`src/rtl/multicycle_datapath_if.sv`:
```
// Shared instruction/data memory port between the multicycle datapath and memory.
//   mem_req   : access request (master -> slave)
//   mem_we    : write qualifier, meaningful only while mem_req=1
//   mem_addr  : word address
//   mem_wdata : store data
//   mem_rdata : read data, valid in the cycle mem_ready=1
//   mem_ready : access completes in this cycle
interface multicycle_datapath_if #(
    parameter int unsigned WIDTH = 32
);
    logic             mem_req;
    logic             mem_we;
    logic [WIDTH-1:0] mem_addr;
    logic [WIDTH-1:0] mem_wdata;
    logic [WIDTH-1:0] mem_rdata;
    logic             mem_ready;

    modport master (
        output mem_req, mem_we, mem_addr, mem_wdata,
        input  mem_rdata, mem_ready
    );

    modport slave (
        input  mem_req, mem_we, mem_addr, mem_wdata,
        output mem_rdata, mem_ready
    );
endinterface

```
`src/rtl/multicycle_datapath.sv`:
```
// Multicycle MIPS-style datapath: FETCH/DECODE/EXEC/MEM/WB sequencer around PC, IR,
// A, B, ALUOut, MDR and a register file, with one shared req/ready memory port.
// Ports:
//   clk, reset           : clock, synchronous active-low reset
//   memtoreg..alucontrol : control bits from the external decoder (decodes instr)
//   mem                  : memory master port (req/we/addr/wdata out, rdata/ready in)
//   instr, pc, state     : IR contents, program counter, sequencer state
//   zero                 : combinational ALU result == 0
//   dbg_addr, dbg_data   : combinational register-file debug read
module multicycle_datapath #(
    parameter int unsigned WIDTH   = 32,
    parameter int unsigned REGBITS = 5
) (
    input  logic                 clk,
    input  logic                 reset,
    input  logic                 memtoreg,
    input  logic                 memread,
    input  logic                 memwrite,
    input  logic                 branch,
    input  logic                 jump,
    input  logic                 alusrc,
    input  logic                 regdst,
    input  logic                 regwrite,
    input  logic [2:0]           alucontrol,
    multicycle_datapath_if.master mem,
    output logic [31:0]          instr,
    output logic [WIDTH-1:0]     pc,
    output logic [2:0]           state,
    output logic                 zero,
    input  logic [REGBITS-1:0]   dbg_addr,
    output logic [WIDTH-1:0]     dbg_data
);
    localparam int unsigned NREGS = 2 ** REGBITS;

    typedef enum logic [2:0] {
        S_FETCH  = 3'd0,
        S_DECODE = 3'd1,
        S_EXEC   = 3'd2,
        S_MEM    = 3'd3,
        S_WB     = 3'd4
    } state_t;

    state_t           state_q, state_d;
    logic [WIDTH-1:0] pc_q, pc_d;
    logic [31:0]      ir_q, ir_d;
    logic [WIDTH-1:0] a_q, a_d, b_q, b_d;
    logic [WIDTH-1:0] aluout_q, aluout_d, mdr_q, mdr_d;
    // Low for the first cycle after reset so a pending request drops immediately.
    logic             run_q;

    logic [WIDTH-1:0] rf [NREGS];

    logic [REGBITS-1:0] ra_c, rb_c, wa_c;
    logic [WIDTH-1:0]   rfa_c, rfb_c, wdata_c;
    logic [WIDTH-1:0]   signimm_c, srcb_c, alu_c;
    logic               rf_we_c, acc_done_c;

    // Field decode; REGBITS'() truncates (or widens) the 5-bit register fields.
    assign ra_c      = REGBITS'(ir_q[25:21]);
    assign rb_c      = REGBITS'(ir_q[20:16]);
    assign wa_c      = regdst ? REGBITS'(ir_q[15:11]) : rb_c;
    assign wdata_c   = memtoreg ? mdr_q : aluout_q;
    assign signimm_c = {{(WIDTH-16){ir_q[15]}}, ir_q[15:0]};
    assign srcb_c    = alusrc ? signimm_c : b_q;

    // r0 reads as zero regardless of array contents.
    assign rfa_c    = (ra_c == '0) ? '0 : rf[ra_c];
    assign rfb_c    = (rb_c == '0) ? '0 : rf[rb_c];
    assign dbg_data = (dbg_addr == '0) ? '0 : rf[dbg_addr];

    // ALU
    always_comb begin
        alu_c = '0;
        case (alucontrol)
            3'b010:  alu_c = a_q + srcb_c;
            3'b110:  alu_c = a_q - srcb_c;
            3'b000:  alu_c = a_q & srcb_c;
            3'b001:  alu_c = a_q | srcb_c;
            3'b111:  alu_c = WIDTH'($signed(a_q) < $signed(srcb_c));
            default: alu_c = '0;
        endcase
    end
    assign zero = (alu_c == '0);

    // Memory port: only FETCH and MEM request; addr/we/wdata come from flops so they hold.
    assign mem.mem_req   = run_q && ((state_q == S_FETCH) || (state_q == S_MEM));
    assign mem.mem_we    = (state_q == S_MEM) && memwrite;
    assign mem.mem_addr  = (state_q == S_MEM) ? aluout_q : pc_q;
    assign mem.mem_wdata = b_q;
    assign acc_done_c    = mem.mem_req && mem.mem_ready;

    assign instr = ir_q;
    assign pc    = pc_q;
    assign state = state_q;

    // Sequencer next-state and datapath register updates
    always_comb begin
        state_d  = state_q;
        pc_d     = pc_q;
        ir_d     = ir_q;
        a_d      = a_q;
        b_d      = b_q;
        aluout_d = aluout_q;
        mdr_d    = mdr_q;
        rf_we_c  = 1'b0;
        case (state_q)
            S_FETCH: begin
                if (acc_done_c) begin
                    ir_d    = mem.mem_rdata[31:0];
                    pc_d    = pc_q + WIDTH'(1);
                    state_d = S_DECODE;
                end
            end
            S_DECODE: begin
                a_d     = rfa_c;
                b_d     = rfb_c;
                state_d = S_EXEC;
            end
            S_EXEC: begin
                aluout_d = alu_c;
                if (jump) begin
                    pc_d    = {pc_q[WIDTH-1:26], ir_q[25:0]};
                    state_d = S_FETCH;
                end else if (branch) begin
                    if (zero) pc_d = pc_q + signimm_c;
                    state_d = S_FETCH;
                end else if (memread || memwrite) begin
                    state_d = S_MEM;
                end else begin
                    state_d = S_WB;
                end
            end
            S_MEM: begin
                if (acc_done_c) begin
                    if (memwrite) begin
                        state_d = S_FETCH;
                    end else begin
                        mdr_d   = mem.mem_rdata;
                        state_d = S_WB;
                    end
                end
            end
            S_WB: begin
                rf_we_c = regwrite;
                state_d = S_FETCH;
            end
            default: state_d = S_FETCH;
        endcase
    end

    // Architectural state registers
    always_ff @(posedge clk) begin
        if (!reset) begin
            state_q  <= S_FETCH;
            pc_q     <= '0;
            ir_q     <= '0;
            a_q      <= '0;
            b_q      <= '0;
            aluout_q <= '0;
            mdr_q    <= '0;
            run_q    <= 1'b0;
        end else begin
            state_q  <= state_d;
            pc_q     <= pc_d;
            ir_q     <= ir_d;
            a_q      <= a_d;
            b_q      <= b_d;
            aluout_q <= aluout_d;
            mdr_q    <= mdr_d;
            run_q    <= 1'b1;
        end
    end

    // Register file: not reset; a reset edge suppresses the write.
    always_ff @(posedge clk) begin
        if (reset && rf_we_c && (wa_c != '0)) begin
            rf[wa_c] <= wdata_c;
        end
    end
endmodule

```
`src/flat_wrapper.sv`:
```
// flat-port wrapper written by rule: the top's interface ports become plain ports
module multicycle_datapath_flat 
#(
    parameter int unsigned WIDTH   = 32,
    parameter int unsigned REGBITS = 5
)
  (clk, reset, memtoreg, memread, memwrite, branch, jump, alusrc, regdst, regwrite, alucontrol, instr, pc, state, zero, dbg_addr, dbg_data, mem_mem_req, mem_mem_we, mem_mem_addr, mem_mem_wdata, mem_mem_rdata, mem_mem_ready);
  multicycle_datapath_if #(.WIDTH(WIDTH)) mem_i ();
  input  logic clk;
  input  logic reset;
  input  logic memtoreg;
  input  logic memread;
  input  logic memwrite;
  input  logic branch;
  input  logic jump;
  input  logic alusrc;
  input  logic regdst;
  input  logic regwrite;
  input  logic [2:0] alucontrol;
  output logic [31:0] instr;
  output logic [WIDTH-1:0] pc;
  output logic [2:0] state;
  output logic zero;
  input  logic [REGBITS-1:0] dbg_addr;
  output logic [WIDTH-1:0] dbg_data;
  output wire logic [$bits(mem_i.mem_req)-1:0] mem_mem_req;
  output wire logic [$bits(mem_i.mem_we)-1:0] mem_mem_we;
  output wire logic [$bits(mem_i.mem_addr)-1:0] mem_mem_addr;
  output wire logic [$bits(mem_i.mem_wdata)-1:0] mem_mem_wdata;
  input wire logic [$bits(mem_i.mem_rdata)-1:0] mem_mem_rdata;
  input wire logic [$bits(mem_i.mem_ready)-1:0] mem_mem_ready;
  assign mem_mem_req = mem_i.mem_req;
  assign mem_mem_we = mem_i.mem_we;
  assign mem_mem_addr = mem_i.mem_addr;
  assign mem_mem_wdata = mem_i.mem_wdata;
  assign mem_i.mem_rdata = mem_mem_rdata;
  assign mem_i.mem_ready = mem_mem_ready;
  multicycle_datapath #(.WIDTH(WIDTH), .REGBITS(REGBITS)) u_core (.clk(clk), .reset(reset), .memtoreg(memtoreg), .memread(memread), .memwrite(memwrite), .branch(branch), .jump(jump), .alusrc(alusrc), .regdst(regdst), .regwrite(regwrite), .alucontrol(alucontrol), .mem(mem_i), .instr(instr), .pc(pc), .state(state), .zero(zero), .dbg_addr(dbg_addr), .dbg_data(dbg_data));
endmodule
```
`config.mk`:
```
export PLATFORM = ihp-sg13g2
export DESIGN_NAME = multicycle_datapath_flat
export DESIGN_NICKNAME = d
export VERILOG_FILES = /design/src/rtl/multicycle_datapath_if.sv /design/src/rtl/multicycle_datapath.sv /design/src/flat_wrapper.sv
export SDC_FILE = /design/constraint.sdc
export NUM_CORES = 2
export LEC_CHECK = 0
export ABC_AREA = 1
export ABC_CLOCK_PERIOD_IN_PS = 5230
export BUFFER_PORTS_ARGS = -buffer_cell sg13g2_buf_2
export CAP_MARGIN = 10
export CORE_MARGIN = 35
export CORE_UTILIZATION = 40
export CTS_CLUSTER_SIZE = 7
export DETAILED_ROUTE_END_ITERATION = 12
export RECOVER_POWER = 25
export SYNTH_ARGS = -nofsm -noshare
export SYNTH_HDL_FRONTEND = slang
export SYNTH_SLANG_ARGS = --single-unit
export TNS_END_PERCENT = 100
```
`constraint.sdc`:
```
create_clock -name clk -period 5.23 [get_ports clk]
set_input_delay 0.523 -clock clk [delete_from_list [all_inputs] [get_ports clk]]
set_output_delay 0.523 -clock clk [all_outputs]
set_load 0.02 [all_outputs]
```
==> summary.txt <==
=======================================================================================
Number of cells in the design after placement ............................       12,600
Post-synthesis register bit count ........................................        1,198
DIE AREA .................................................................   0.449 mm^2
Placer congestion estimate ...............................................        0.580
Maximum clock skew at final layout .......................................    0.0183 ns
Worst-skew pair later-pin latency ........................................      0.45 ns
Tap cells ................................................................            0
Transition time at the pin with the least slew margin ....................      1.46 ns
Number of gates given a new drive strength after cts .....................            0
CTS Hold Bufs ............................................................            0
Depth of the worst hold-timing path ......................................            3
Clock slew at reported path FFs ..........................................      0.02 ns
Worst EP required ........................................................      4.71 ns
Commonest cells after routing, fill and taps aside ....................... o21ai_1, nand2_1, buf_1
Clock sinks ..............................................................        1,198
Overall fraction of global-route tracks in use ...........................        0.138
Endpoint class of the critical path ...................................... primary output
DRC viols ................................................................            0
Prevailing post-synth register cell ......................................     dfrbpq_1
Maximum buffer depth of the clock tree ...................................            4
Cell chosen for the clock root ...........................................       buf_16
Number of violations reported at the end of detailed-routing iteration 0 .        9,462
Critical path type .......................................................    in -> out
Worst setup SP type ......................................................   input port
# Max-Cap Violations .....................................................            0
Fmax .....................................................................      212 MHz
Number of buffers inserted during clock tree synthesis ...................          221
Clock power frac .........................................................        0.389
Chip Width ...............................................................       670 um
Reg-to-Reg Start ......................................................... u_core.instr[2]
Post-route worst hold slack ..............................................     0.267 ns
Post-layout net count ....................................................       12,800
Data arrival, critical path ..............................................      4.19 ns
Port bufs ................................................................          216
Placeable Area ...........................................................   0.358 mm^2
Post-synth cell types ....................................................           38
Mean instance size in the synthesized netlist ............................    12.8 um^2
Number of max-fanout violations in the final report ......................            2
YS warnings ..............................................................            2
End point of the worst hold path ......................................... u_core.mdr_q[22]
Post-CTS setup buffer count ..............................................            0
Average wire per cell in the routed design ...............................      39.6 um
Sum of Metal3 wire segment lengths after detailed routing ................   228,000 um
Switching Share ..........................................................        0.213
Antenna violations before repair .........................................           10
Min Clock Period, post-route .............................................      4.71 ns
Estimated wirelength of the detail-placed design .........................   400,000 um
Highest ir drop seen on vdd ..............................................    0.00516 V
Violations in the final reports .......................................... max-fanout violations
Setup repair after global routing missed its margin ......................        false
Leakage power ............................................................      12.8 uW
Start point of the worst min-delay path .................................. mem_mem_rdata[22]
Initial Utilization ......................................................        0.402
Detailed-routing wirelength on Metal2 ....................................   207,000 um
Number of cells on the worst reg-to-reg path .............................           45
Via count of the first global-routing pass ...............................       82,900
Length of routed Metal4 wiring ...........................................    61,800 um
Standard-cell row count ..................................................          158
Via-to-Cell Ratio ........................................................         7.06
Area grow syn2layout .....................................................        13.9%
Routed wire length .......................................................   507,000 um
Setup TNS Final ..........................................................         0 ns
Worst setup slack for register-to-register paths .........................      1.03 ns
Final setup violation count ..............................................            0
Count of final hold-check violations .....................................            0
Power density normalized to cell area ....................................  153 mW/mm^2
Pin count of the biggest net entering global routing .....................           17
Fraction of final layout cells sized beyond drive strength 1 .............       0.0440
Sw power .................................................................      5330 uW
Result of the run ........................................................ finished, violations left
Critical-path maximum fanout .............................................            8
Sequential fraction of design power ......................................        0.503
Number of levels the H-tree was split into ...............................            5
Post-route insts no fill .................................................       12,800
End of the worst register-to-register path ............................... u_core.pc[1]
Final worst path period share ............................................        0.900
Final number of max-transition violations ................................            0
Most frequent standard cell in the layout excluding fill and tap cells ...      o21ai_1
Pre-antenna DRT Iters ....................................................            5
Portion of the post-synthesis area used by sequential elements ...........        0.407
Worst Hold Class .........................................................    in -> reg
Cell internal pwr ........................................................    19,700 uW
Library cell appearing most often on the critical path ...................      nand2_2
Slowest cell delay on critical path ......................................      0.26 ns
Worst-case headroom to the max-slew limit ................................        0.417
Cell count after synthesis ...............................................       11,300
CTS tree .................................................................         done
Vert. Die Dim ............................................................       670 um
Crit path max-delay cell type ............................................      xnor2_1
Combinational share of power .............................................        0.108
Total power after layout .................................................    25,100 uW
Netlist area before placement ............................................   0.144 mm^2
Wire length of the first global-routing pass .............................   706,000 um
Global-route congestion overflow total ...................................            0
Total number of vias .....................................................       90,500
Core occupancy in the finished layout ....................................        0.458
Count of pins on the block boundary ......................................          217
Post-DRT Antenna Nets ....................................................            0
=======================================================================================
-- cell usage after synthesis (10+ instances only) --
cell / count / area [um^2]
o21ai_1: 2220 / 20100
nand2_1: 1616 / 11700
buf_1: 1507 / 10900
a21oi_1: 1369 / 12400
dfrbpq_1: 1198 / 58700
inv_1: 972 / 5290
nand3_1: 591 / 5360
nor2_1: 430 / 3120
a221oi_1: 426 / 6180
a22oi_1: 178 / 1930
nor3_1: 140 / 1270
nand2b_1: 113 / 1030
nand2_2: 86 / 936
a21o_1: 66 / 838
nor2_2: 63 / 686
nand3b_1: 48 / 610
buf_2: 32 / 290
and2_1: 28 / 254
nand4_1: 28 / 305
nor2b_1: 26 / 236
xnor2_1: 23 / 334
xor2_1: 16 / 232
and3_1: 15 / 191
inv_2: 15 / 109
buf_4: 10 / 145
mux2_1: 10 / 181
-- cell type report --
type	count	area [um^2]
fill	22000	194000
multi-input combinational	7518	68300
sequential	1198	58700
timing repair buffer	1668	12500
clock buffer	234	10600
tie	1198	8690
inverter	988	5410
antenna	5	27.2
clock inverter	1	5.44
-- logic make-up (layout without fill, tap and decap cells) --
logic type,after synthesis,in the layout,synth area share
XOR/XNOR,39,39,0.00393
buffers and inverters,2549,2891,0.119
flip-flops,1198,1198,0.407
AO/OA/AOI/OAI,4265,4265,0.289
multiplexers,10,10,0.00126
other,1,1203,0.0000503
AND/OR/NAND/NOR,3204,3204,0.180
-- worst max path at each step --
stage | slack, ns | start | endpoint | cells past startpoint
after floorplan | 1.55 | alusrc | zero | 45
after global placement | 0.58 | alusrc | u_core.pc[25] | 44
after detailed placement | 0.62 | alusrc | u_core.pc[22] | 45
after CTS | 0.58 | u_core.instr[2] | zero | 39
after global routing | 0.07 | u_core.instr[2] | zero | 41
final | 0.52 | alusrc | zero | 42
-- power groups by stage --
stage	sequential (uW)	clock [uW]	combinational, uW
after floorplan	12700	0	1610
final	12600	9750	2700
after detailed placement	12700	0	2600
after CTS	12600	9680	2610
after global routing	12600	10000	2890
after global placement	12700	0	2570
-- metrics by stage --
stage          setup WS, ns  cell area, um^2
6_report              0.521           164000
5_1_grt              0.0651           164000
3_5_place_dp          0.625           154000
2_1_floorplan          1.55           153000
4_1_cts               0.577           164000
3_3_place_gp          0.576           154000
-- sequential cells by signal, indices dropped and copies added, names as in the netlist, named ones only --
signal,cells
u_core.aluout_q,32
u_core.instr,32
u_core.mdr_q,32
u_core.a_q,32
u_core.state,3
u_core.mem.mem_wdata,32
u_core.pc,32
u_core.rf,992
u_core.run_q,1
-- metal layers --
| layer | share of wire | up-vias | track usage |
|---|---|---|---|
| Metal1 | - | 40800 | - |
| Metal2 | 0.41 | 41900 | 0.298 |
| Metal3 | 0.45 | 7166 | 0.229 |
| Metal4 | 0.12 | 582 | 0.0267 |
| Metal5 | 0.019 | - | 0.00663 |
-- critical path: cells and delay by family --
kind | cells | cell delay, ns
and+or+nand+nor | 33 | 2.47
xor gates and xnor gates | 2 | 0.36
buffers and inverters | 5 | 0.52
AOI/OAI and AO/OA | 2 | 0.31
(Power assumes the default switching activity.)
